$ cat src/rtl/rxd_pkg.sv
// Shared types and default address map for the instruction-bus interconnect.
// ID_ERR and instr_bus_id_t match the default two-slave configuration.
package rxd_pkg;

    localparam logic [31:0] BOOT_ROM_ADDRESS_SPACE = 32'h0000_1000;
    localparam logic [31:0] CODE_RAM_ADDRESS_SPACE = 32'h0001_0000;
    localparam logic [31:0] BOOT_ROM_BASE          = 32'h0000_0000;
    localparam logic [31:0] CODE_RAM_BASE          = 32'h0001_0000;

    localparam int INSTR_BUS_N_SLAVES = 2;
    localparam int INSTR_BUS_ID_W     = $clog2(INSTR_BUS_N_SLAVES + 1);

    typedef logic [INSTR_BUS_ID_W-1:0] instr_bus_id_t;

    // The ID one past the last slave marks a fetch that is answered internally.
    localparam instr_bus_id_t ID_ERR = instr_bus_id_t'(INSTR_BUS_N_SLAVES);

    localparam logic [31:0] INSTR_BUS_BASE_DEFAULT [INSTR_BUS_N_SLAVES] =
        '{BOOT_ROM_BASE, CODE_RAM_BASE};
    localparam logic [31:0] INSTR_BUS_MASK_DEFAULT [INSTR_BUS_N_SLAVES] =
        '{~(BOOT_ROM_ADDRESS_SPACE - 32'd1), ~(CODE_RAM_ADDRESS_SPACE - 32'd1)};

    function automatic logic addr_hit(input logic [31:0] addr,
                                      input logic [31:0] base,
                                      input logic [31:0] mask);
        return (addr & mask) == base;
    endfunction

endpackage

$ cat src/rtl/instr_bus_router_if.sv
// Fetch-side and slave-side signals of the instruction-bus router.
// The master modport is the router's own view; slave is the environment's view.
interface instr_bus_router_if #(parameter int N_SLAVES = 2);

    logic                     m_req;
    logic [31:0]              m_addr;
    logic                     m_gnt;
    logic                     m_rvalid;
    logic [31:0]              m_rdata;
    logic                     m_err;
    logic [N_SLAVES-1:0]      s_req;
    logic [31:0]              s_addr;
    logic [N_SLAVES-1:0]      s_gnt;
    logic [N_SLAVES-1:0]      s_rvalid;
    logic [N_SLAVES-1:0][31:0] s_rdata;

    modport master (
        input  m_req, m_addr, s_gnt, s_rvalid, s_rdata,
        output m_gnt, m_rvalid, m_rdata, m_err, s_req, s_addr
    );

    modport slave (
        output m_req, m_addr, s_gnt, s_rvalid, s_rdata,
        input  m_gnt, m_rvalid, m_rdata, m_err, s_req, s_addr
    );

endinterface

$ cat src/rtl/instr_bus_id_fifo.sv
// In-order FIFO of target IDs for granted fetches awaiting their response.
// Head is read combinationally; there is no fall-through from push to head.
module instr_bus_id_fifo #(
    parameter int WIDTH = 2,
    parameter int DEPTH = 2
) (
    input  logic             clk,
    input  logic             rst,
    input  logic             push,
    input  logic [WIDTH-1:0] din,
    input  logic             pop,
    output logic [WIDTH-1:0] head,
    output logic             full,
    output logic             empty
);

    localparam int PTR_W = (DEPTH > 1) ? $clog2(DEPTH) : 1;
    localparam int CNT_W = $clog2(DEPTH + 1);

    logic [WIDTH-1:0] mem [DEPTH];
    logic [PTR_W-1:0] wr_ptr, rd_ptr;
    logic [CNT_W-1:0] count;
    logic             do_push, do_pop;

    function automatic logic [PTR_W-1:0] next_ptr(input logic [PTR_W-1:0] p);
        return (p == PTR_W'(DEPTH - 1)) ? '0 : p + PTR_W'(1);
    endfunction

    assign full    = (count == CNT_W'(DEPTH));
    assign empty   = (count == '0);
    assign do_push = push && !full;
    assign do_pop  = pop && !empty;
    assign head    = mem[rd_ptr];

    always_ff @(posedge clk) begin
        if (rst) begin
            wr_ptr <= '0;
            rd_ptr <= '0;
            count  <= '0;
        end else begin
            if (do_push) wr_ptr <= next_ptr(wr_ptr);
            if (do_pop)  rd_ptr <= next_ptr(rd_ptr);
            case ({do_push, do_pop})
                2'b10:   count <= count + CNT_W'(1);
                2'b01:   count <= count - CNT_W'(1);
                default: count <= count;
            endcase
        end
    end

    // NOTE: storage is not reset; count and pointers alone decide what is valid.
    always_ff @(posedge clk) begin
        if (do_push) mem[wr_ptr] <= din;
    end

endmodule

$ cat src/rtl/instr_bus_router.sv
// Instruction-bus interconnect: decodes fetches onto N_SLAVES slaves, tracks
// outstanding fetches in order and returns responses (or errors) to the core.
module instr_bus_router
    import rxd_pkg::*;
#(
    parameter int          N_SLAVES              = 2,
    parameter int          DEPTH                 = 2,
    parameter logic [31:0] SLAVE_BASE [N_SLAVES] = INSTR_BUS_BASE_DEFAULT,
    parameter logic [31:0] SLAVE_MASK [N_SLAVES] = INSTR_BUS_MASK_DEFAULT
) (
    input  logic               clk,
    input  logic               rst,
    instr_bus_router_if.master bus,
    output logic               protocol_err
);

    localparam int ID_W = $clog2(N_SLAVES + 1);
    typedef logic [ID_W-1:0] id_t;
    localparam id_t TGT_ERR = id_t'(N_SLAVES);

    id_t  tgt, head;
    logic ok, push, pop, full, empty, unexpected;

    assign ok         = bus.m_req && !full;
    assign push       = bus.m_gnt;
    assign bus.s_addr = bus.m_addr;

    // NOTE: every signal written here gets a default first, so no latches appear.
    always_comb begin
        tgt       = TGT_ERR;
        bus.s_req = '0;
        bus.m_gnt = 1'b0;
        // Walk downwards so the lowest-index hit is the one left standing.
        for (int i = N_SLAVES - 1; i >= 0; i--) begin
            if (addr_hit(bus.m_addr, SLAVE_BASE[i], SLAVE_MASK[i])) tgt = id_t'(i);
        end
        if (tgt == TGT_ERR) begin
            bus.m_gnt = ok;
        end else begin
            for (int i = 0; i < N_SLAVES; i++) begin
                if (tgt == id_t'(i)) begin
                    bus.s_req[i] = ok;
                    bus.m_gnt    = ok && bus.s_gnt[i];
                end
            end
        end
    end

    always_comb begin
        pop          = 1'b0;
        bus.m_rvalid = 1'b0;
        bus.m_err    = 1'b0;
        bus.m_rdata  = '0;
        unexpected   = 1'b0;
        if (!empty && head == TGT_ERR) begin
            pop          = 1'b1;
            bus.m_rvalid = 1'b1;
            bus.m_err    = 1'b1;
        end
        for (int j = 0; j < N_SLAVES; j++) begin
            if (bus.s_rvalid[j]) begin
                if (!empty && head == id_t'(j)) begin
                    pop          = 1'b1;
                    bus.m_rvalid = 1'b1;
                    bus.m_rdata  = bus.s_rdata[j];
                end else begin
                    unexpected = 1'b1;
                end
            end
        end
    end

    always_ff @(posedge clk) begin
        if (rst)             protocol_err <= 1'b0;
        else if (unexpected) protocol_err <= 1'b1;
    end

    instr_bus_id_fifo #(
        .WIDTH (ID_W),
        .DEPTH (DEPTH)
    ) u_id_fifo (
        .clk   (clk),
        .rst   (rst),
        .push  (push),
        .din   (tgt),
        .pop   (pop),
        .head  (head),
        .full  (full),
        .empty (empty)
    );

endmodule

$ cat src/flat_wrapper.sv
// flat-port wrapper written by rule: the top's interface ports become plain ports
module instr_bus_router_flat import rxd_pkg::*;
#(
    parameter int          N_SLAVES              = 2,
    parameter int          DEPTH                 = 2,
    parameter logic [31:0] SLAVE_BASE [N_SLAVES] = INSTR_BUS_BASE_DEFAULT,
    parameter logic [31:0] SLAVE_MASK [N_SLAVES] = INSTR_BUS_MASK_DEFAULT
)
  (clk, rst, protocol_err, bus_m_req, bus_m_addr, bus_s_gnt, bus_s_rvalid, bus_s_rdata, bus_m_gnt, bus_m_rvalid, bus_m_rdata, bus_m_err, bus_s_req, bus_s_addr);
  instr_bus_router_if #(.N_SLAVES(N_SLAVES)) bus_i ();
  input  logic clk;
  input  logic rst;
  output logic protocol_err;
  input wire logic [$bits(bus_i.m_req)-1:0] bus_m_req;
  input wire logic [$bits(bus_i.m_addr)-1:0] bus_m_addr;
  input wire logic [$bits(bus_i.s_gnt)-1:0] bus_s_gnt;
  input wire logic [$bits(bus_i.s_rvalid)-1:0] bus_s_rvalid;
  input wire logic [$bits(bus_i.s_rdata)-1:0] bus_s_rdata;
  output wire logic [$bits(bus_i.m_gnt)-1:0] bus_m_gnt;
  output wire logic [$bits(bus_i.m_rvalid)-1:0] bus_m_rvalid;
  output wire logic [$bits(bus_i.m_rdata)-1:0] bus_m_rdata;
  output wire logic [$bits(bus_i.m_err)-1:0] bus_m_err;
  output wire logic [$bits(bus_i.s_req)-1:0] bus_s_req;
  output wire logic [$bits(bus_i.s_addr)-1:0] bus_s_addr;
  assign bus_i.m_req = bus_m_req;
  assign bus_i.m_addr = bus_m_addr;
  assign bus_i.s_gnt = bus_s_gnt;
  assign bus_i.s_rvalid = bus_s_rvalid;
  assign bus_i.s_rdata = bus_s_rdata;
  assign bus_m_gnt = bus_i.m_gnt;
  assign bus_m_rvalid = bus_i.m_rvalid;
  assign bus_m_rdata = bus_i.m_rdata;
  assign bus_m_err = bus_i.m_err;
  assign bus_s_req = bus_i.s_req;
  assign bus_s_addr = bus_i.s_addr;
  instr_bus_router #(.N_SLAVES(N_SLAVES), .DEPTH(DEPTH), .SLAVE_BASE(SLAVE_BASE), .SLAVE_MASK(SLAVE_MASK)) u_core (.clk(clk), .rst(rst), .bus(bus_i), .protocol_err(protocol_err));
endmodule
$ cat config.mk
export PLATFORM = ihp-sg13g2
export DESIGN_NAME = instr_bus_router_flat
export DESIGN_NICKNAME = d
export VERILOG_FILES = /design/src/rtl/rxd_pkg.sv /design/src/rtl/instr_bus_router_if.sv /design/src/rtl/instr_bus_id_fifo.sv /design/src/rtl/instr_bus_router.sv /design/src/flat_wrapper.sv
export SDC_FILE = /design/constraint.sdc
export NUM_CORES = 1
export LEC_CHECK = 0
export BUFFER_PORTS_ARGS = -buffer_cell sg13g2_buf_2
export CAP_MARGIN = 20
export CORE_MARGIN = 22
export CORE_UTILIZATION = 33
export CTS_CLUSTER_DIAMETER = 120
export DETAILED_ROUTE_END_ITERATION = 7
export HOLD_SLACK_MARGIN = 0.05
export PLACE_DENSITY_LB_ADDON = 0.15
export SYNTH_ARGS = -nofsm -noshare
export SYNTH_HDL_FRONTEND = slang
export SYNTH_HIERARCHICAL = 1
export SYNTH_SLANG_ARGS = --single-unit
export TNS_END_PERCENT = 100
$ cat constraint.sdc
create_clock -name clk -period 1.2 [get_ports clk]
set_input_delay 0.24 -clock clk [delete_from_list [all_inputs] [get_ports clk]]
set_output_delay 0.24 -clock clk [all_outputs]
set_load 0.02 [all_outputs]
==> results of run 1 <==
[flip-flops by register name (all words and copies together) (netlist names), named ones only]
| register | flops |
|---|---|
| u_core/protocol_err | 1 |
| u_core/u_id_fifo/count | 2 |
| u_core/u_id_fifo/mem | 4 |
| u_core/u_id_fifo/rd_ptr | 1 |
| u_core/u_id_fifo/wr_ptr | 1 |
[where the power goes]
part | total [mW] | internal, mW | switching [mW]
clock network | 0.162 | 0.0916 | 0.0702
logic | 0.416 | 0.235 | 0.180
registers | 0.493 | 0.482 | 0.0119
[kinds of logic (layout without fill, tap and decap cells)]
group           Yosys count  in the layout  share of synthesized area (%)
simple gates             67             67                           29.7
compound gates           45             45                           18.2
buf+inv                  79            239                           22.9
xor+xnor                  1              1                          0.637
other cells               2             10                          0.637
flops                    10             10                           21.5
mux                       8              8                           6.37
[cell type report]
type | instances | area, um2 | area share, %
timing repair buffer | 199 | 2060 | 49.5
inverter | 37 | 203 | 4.89
multi-input combinational | 121 | 1280 | 30.9
sequential | 10 | 494 | 11.9
clock buffer | 3 | 43.5 | 1.05
tie | 10 | 72.6 | 1.75
[layout by cell type (no fill, tap or decap)]
master    instances
a21o_1            2
a21oi_1           5
a21oi_2           1
and2_1            2
and4_1            1
buf_1            28
buf_16            3
buf_2           149
buf_4            12
buf_8            10
dfrbpq_1          8
dfrbpq_2          2
inv_1            36
inv_2             1
mux2_1            8
nand2_1           1
nand2_2           1
nand2b_1          4
nand2b_2          1
nand3_1          34
nand3b_1          2
nand4_1           1
nor2_1            6
nor2_2            1
nor2b_1           1
nor2b_2           1
nor3_1            1
nor3_2            4
nor4_2            4
o21ai_1          37
or2_1             2
tiehi            10
xor2_1            1
[timing repair]
item	CTS	global route
setup endpoints to repair	40	40
pin swaps	11	11
setup buffers	5	7
resized for setup	15	11
[layer usage]
layer,share of wire (%),up-vias,GRT usage [%]
Metal5,0,-,0
Metal1,-,1007,-
Metal3,46,6,11.4
Metal4,0.14,0,0
Metal2,54,790,16.6
[path summary, 6_finish.rpt]
| path | startpoint | endpoint | slack [ps] | cells after the start |
|---|---|---|---|---|
| setup / recovery | flip-flop | bus_m_rdata[27] | -200 | 7 |
| hold / removal | rst | u_core/u_id_fifo/count[1] | 230 | 2 |
| hold reg to reg | u_core/protocol_err | u_core/protocol_err | 300 | 2 |
| setup reg to reg | flip-flop | flip-flop | -30 | 9 |
[metrics by stage]
step	instances	setup TNS, ps	utilization, %	worst slack [ps]
detailed placement	366	-1160	57.6	-74.8
floorplan	220	0	-	7.37
finish	380	-5570	63.4	-196
CTS	374	-5860	61.0	-210
global placement	366	-288	57.6	-35.9
global route	380	-8630	63.4	-280
==> metrics.yaml, run 1 <==
sta:
  finClkSkew_ps: 3.51
  whs_ps: 231
  maxSlewHeadroom_pct: 94.1
  worstMarginPinSlew_ps: 147
  setup_viol: 35
  setup_ws_ps: -196
  rsz0062_at_grt: "true"
  hold_viol_final: 0
  drv_fanout: 0
  fin_crit_ps: 1400
  min_period_over_period_pct: 116
  fmax_ghz: 0.716
  drv_slew: 0
setup_path:
  critPathRequiredTime_ps: 960
  cp_data_arrival_time_ps: 1160
  crit_path_max_fanout: 5
  critical_path.top_delay_family: "buffers and inverters"
  max_stage_delay_ps: 190
  worstPathCellList: "mux2_1, nor2_2, buf_4, buf_1, nand3_1, o21ai_1, buf_2"
  cp_num_buf_inv: 3
  worst_path_max_delay_cell: "dfrbpq_2"
  path_class: "flip-flop to output pin"
  worstSetupEndpointType: "output pin"
  crit_path_start_kind: "flip-flop"
status:
  outcome: "complete, but fails checks"
  violations: "negative setup slack"
clocking:
  cts_max_level: 1
  clock-root-buffer: "buf_4"
  cts_buffers: 3
  cts_hold_buffers: 0
  clk_pin_slew_ps: 40
  cts_tree: "done"
  worstSkewPairLatency_ps: 170
  clockBufferDepth: 2
  cts.sinks: 10
detailed_routing:
  drt-metal2-wl_um: 4850
  wire_per_inst_um: 23.7
  avgViaCountPerCell: 4.74
  routed_wl_um: 9000
  drtIter0Drc: 71
  drt_first_pass_iters: 4
  route.vias.total: 1803
  antenna_left: 0
  route.metal3.wl_um: 4150
  drc: 0
  route.metal4.wl_um: 13
global_routing:
  grt_pass1_wl_um: 12100
  antenna_found_initial: 0
  grt_max_degree: 9
  grt.total_usage_pct: 6.85
  first_global_vias: 1783
  gr-total-overflow: 0
synthesis:
  ys.flop_type: "dfrbpq_1"
  synth_cell_types: 27
  synthTopCellsByArea: "dfrbpq_1 (22%), o21ai_1 (15%), nand3_1 (14%), buf_1 (11%), inv_1 (8.6%)"
  yosysTopAreaCell: "dfrbpq_1"
  synth_seq_cells: 10
  synth_common_cells: "o21ai_1 (37), inv_1 (36), buf_1 (35)"
  syn_inst: 212
  avgSynthCellArea_um2: 10.7
  synthesis.area_um2: 2280
  synth.most_common_cell: "o21ai_1"
  synth_top_area_share_pct: 21.5
  ys_seq_area_share_pct: 21.5
  ys_warn_count: 5
floorplanning:
  row_count: 21
  die_area_um2: 16100
  chipWidth_um: 127
  start_util_pct: 34.7
  ios: 173
  tap_cells: 0
  chipHeight_um: 127
  coreArea_um2: 6550
placement:
  gp_congestion: 0.604
  numPortBuffers: 148
  placed_area_um2: 3770
  dp_hpwl_um: 7860
finish:
  nets: 485
  final_area_um2: 4150
  diodes: 0
  area_growth_syn_to_layout_pct: 82.4
  drive_above_1_share_pct: 50.0
  fillers: 375
power_and_ir_drop:
  power_mw: 1.07
  ir_drop_mv: 4.28
  power_density_nw_per_um2: 258
  cellLeakagePower_nw: 183
worst_hold_path:
  min_path_type: "input pin to flip-flop"
flow_run:
  drv_cap: 0
Power figures use the tool's default switching activity.
==> run 2, diff against run 1 <==
--- a/config.mk
+++ b/config.mk
@@ -5,12 +5,12 @@
 export SDC_FILE = /design/constraint.sdc
 export NUM_CORES = 1
 export LEC_CHECK = 0
-export BUFFER_PORTS_ARGS = -buffer_cell sg13g2_buf_2
 export CAP_MARGIN = 20
 export CORE_MARGIN = 22
-export CORE_UTILIZATION = 33
+export CORE_UTILIZATION = 55
 export CTS_CLUSTER_DIAMETER = 120
 export DETAILED_ROUTE_END_ITERATION = 7
+export DONT_BUFFER_PORTS = 1
 export HOLD_SLACK_MARGIN = 0.05
 export PLACE_DENSITY_LB_ADDON = 0.15
 export SYNTH_ARGS = -nofsm -noshare
==> metrics.yaml, run 2 (synthesized netlist as in run 1, its figures left out) <==
floorplanning:
  ios: 173  # unchanged
  start_util_pct: 59.0  # +24 points
  chipWidth_um: 108  # -15%
  die_area_um2: 11700  # -27%
  row_count: 16  # -24%
  tap_cells: 0  # unchanged
  chipHeight_um: 108  # -15%
  coreArea_um2: 3860  # -41%
sta:
  maxSlewHeadroom_pct: 90.9  # -3.3 points
  hold_viol_final: 0  # unchanged
  setup_ws_ps: -213  # -17.7 ps
  fmax_ghz: 0.707  # -1.3%
  finClkSkew_ps: 2.60  # -0.909 ps
  worstMarginPinSlew_ps: 229  # +82.5 ps
  fin_crit_ps: 1410  # +17.7 ps
  drv_fanout: 0  # unchanged
  min_period_over_period_pct: 118  # +1.5 points
  drv_slew: 0  # unchanged
  rsz0062_at_grt: "true"
  setup_viol: 37  # +5.7%
setup_path:
  worst_path_max_delay_cell: "dfrbpq_2"
  crit_path_start_kind: "flip-flop"
  critPathRequiredTime_ps: 960  # about the same
  critical_path.top_delay_family: "buffers and inverters"
  cp_num_buf_inv: 3  # unchanged
  path_class: "flip-flop to output pin"
  crit_path_max_fanout: 6  # +1
  cp_data_arrival_time_ps: 1170  # about the same
  r2r_cells: 9  # unchanged
  worstSetupEndpointType: "output pin"
  max_stage_delay_ps: 200  # about the same
  crit_top_cell: "buf_8"
  worstPathCellList: "mux2_1, nor2_2, nand2_2, buf_8, buf_8, o21ai_1, buf_2"
  ff2ff_setup_slack_ps: -100  # -70 ps
global_routing:
  gr-total-overflow: 0  # unchanged
  grt_pass1_wl_um: 11100  # -8.3%
  grt.total_usage_pct: 8.69  # +1.8 points
  grt_max_degree: 9  # unchanged
  antenna_found_initial: 0  # unchanged
  first_global_vias: 1387  # -22%
worst_hold_path:
  hold_end: "u_core/u_id_fifo/count[1]"
  min_path_cells: 1  # -1
  min_path_type: "input pin to flip-flop"
  hp-start: "rst"
finish:
  final_common_cell: "buf_2"
  reg.largest.list: "u_core/u_id_fifo/mem x4, u_core/u_id_fifo/count x2"
  area_growth_syn_to_layout_pct: 35.0
  largest_reg_flops: 4  # unchanged
  layout_common_cells: "buf_2 (42), o21ai_1 (37), inv_1 (36)"
  top_register: "u_core/u_id_fifo/mem"
  diodes: 0  # unchanged
  nets: 363  # -25%
  drive_above_1_share_pct: 31.0  # -19 points
  final_util_pct: 79.6  # +16 points
flow_run:
  drv_cap: 0  # unchanged
clocking:
  worstSkewPairLatency_ps: 150  # -20 ps
  cts_buffers: 3  # unchanged
  clock-root-buffer: "buf_2"
  clockBufferDepth: 2  # unchanged
  clk_pin_slew_ps: 50  # about the same
  cts.sinks: 10  # unchanged
  cts_max_level: 1  # unchanged
  cts_tree: "done"
detailed_routing:
  drc: 0  # unchanged
  antenna_left: 0  # unchanged
  drt_first_pass_iters: 4  # unchanged
  routed_wl_um: 7950  # -12%
  drtIter0Drc: 94  # +32%
  route.vias.total: 1539  # -15%
  avgViaCountPerCell: 5.97  # +26%
  wire_per_inst_um: 30.8  # +30%
placement:
  gp_congestion: 0.642  # +6.2%
  numPortBuffers: 0  # -100%
  dp_hpwl_um: 6530  # -17%
power_and_ir_drop:
  power_uw: 876  # -18%
  cellLeakagePower_nw: 76.4  # -58%
  ir_drop_mv: 5.87  # +37%
  power_density_nw_per_um2: 285  # +10%
status:
  violations: "negative setup slack"
  outcome: "complete, but fails checks"
==> run 2: cell count changes in the layout (fill, tap and decap cells not counted), moves of 7 or more <==
cell   previous run  this run
buf_1            28        19
buf_4            12         0
buf_2           149        42
buf_8            10        17
==> run 2: how the worst max path moves through the flow <==
stage                     startpoint                         to  slack (ps)  depth (start not counted)
after floorplan            flip-flop  u_core/u_id_fifo/count[1]           7                          8
after global placement     flip-flop            bus_m_rdata[18]           8                          7
after detailed placement   flip-flop            bus_m_rdata[14]         -70                          7
after CTS                  flip-flop             bus_m_rdata[8]        -180                          7
after global routing       flip-flop            bus_m_rdata[10]        -290                          7
final                      flip-flop            bus_m_rdata[10]        -210                          7
==> run 2: layout make-up <==
class,instances,area [um2]
multi-input combinational,121,1290
timing repair buffer,77,983
fill,172,787
sequential,10,494
inverter,37,203
tie,10,72.6
clock buffer,3,27.2
==> run 2: where the power goes <==
| group | internal, mW | total, mW | switching, mW |
|---|---|---|---|
| Sequential | 0.480 | 0.496 | 0.0156 |
| Combinational | 0.139 | 0.270 | 0.131 |
| Clock | 0.0495 | 0.110 | 0.0603 |
| Total | 0.668 | 0.876 | 0.207 |
==> run 2: stage by stage <==
| stage | setup WS [ps] | instances | TNS (ps) | hold WS, ps | area [um2] |
|---|---|---|---|---|---|
| after global routing | -287 | 258 | -8090 | 121 | 3070 |
| final | -213 | 258 | -5440 | 128 | 3070 |
| after CTS | -179 | 252 | -4630 | 130 | 2970 |
| after global placement | 8.42 | 242 | 0 | 295 | 2740 |
| after detailed placement | -72.5 | 242 | -1070 | 299 | 2740 |
| after floorplan | 7.37 | 220 | 0 | 293 | 2350 |
==> run 2: routing by layer <==
metal	GRT usage [%]	part of all wire (%)	wire, um
Metal2	23.1	54	4300
Metal3	12.9	42	3320
Metal4	0.201	4.2	332
Metal5	0	0	0
==> run 2: repair_timing <==
action | in CTS | in global routing
hold buffers | 0 | 0
cloned | 0 | 0
gates resized for setup | 20 | 12
setup endpoints to repair | 35 | 40
pin swaps | 12 | 8
setup buffers | 9 | 9
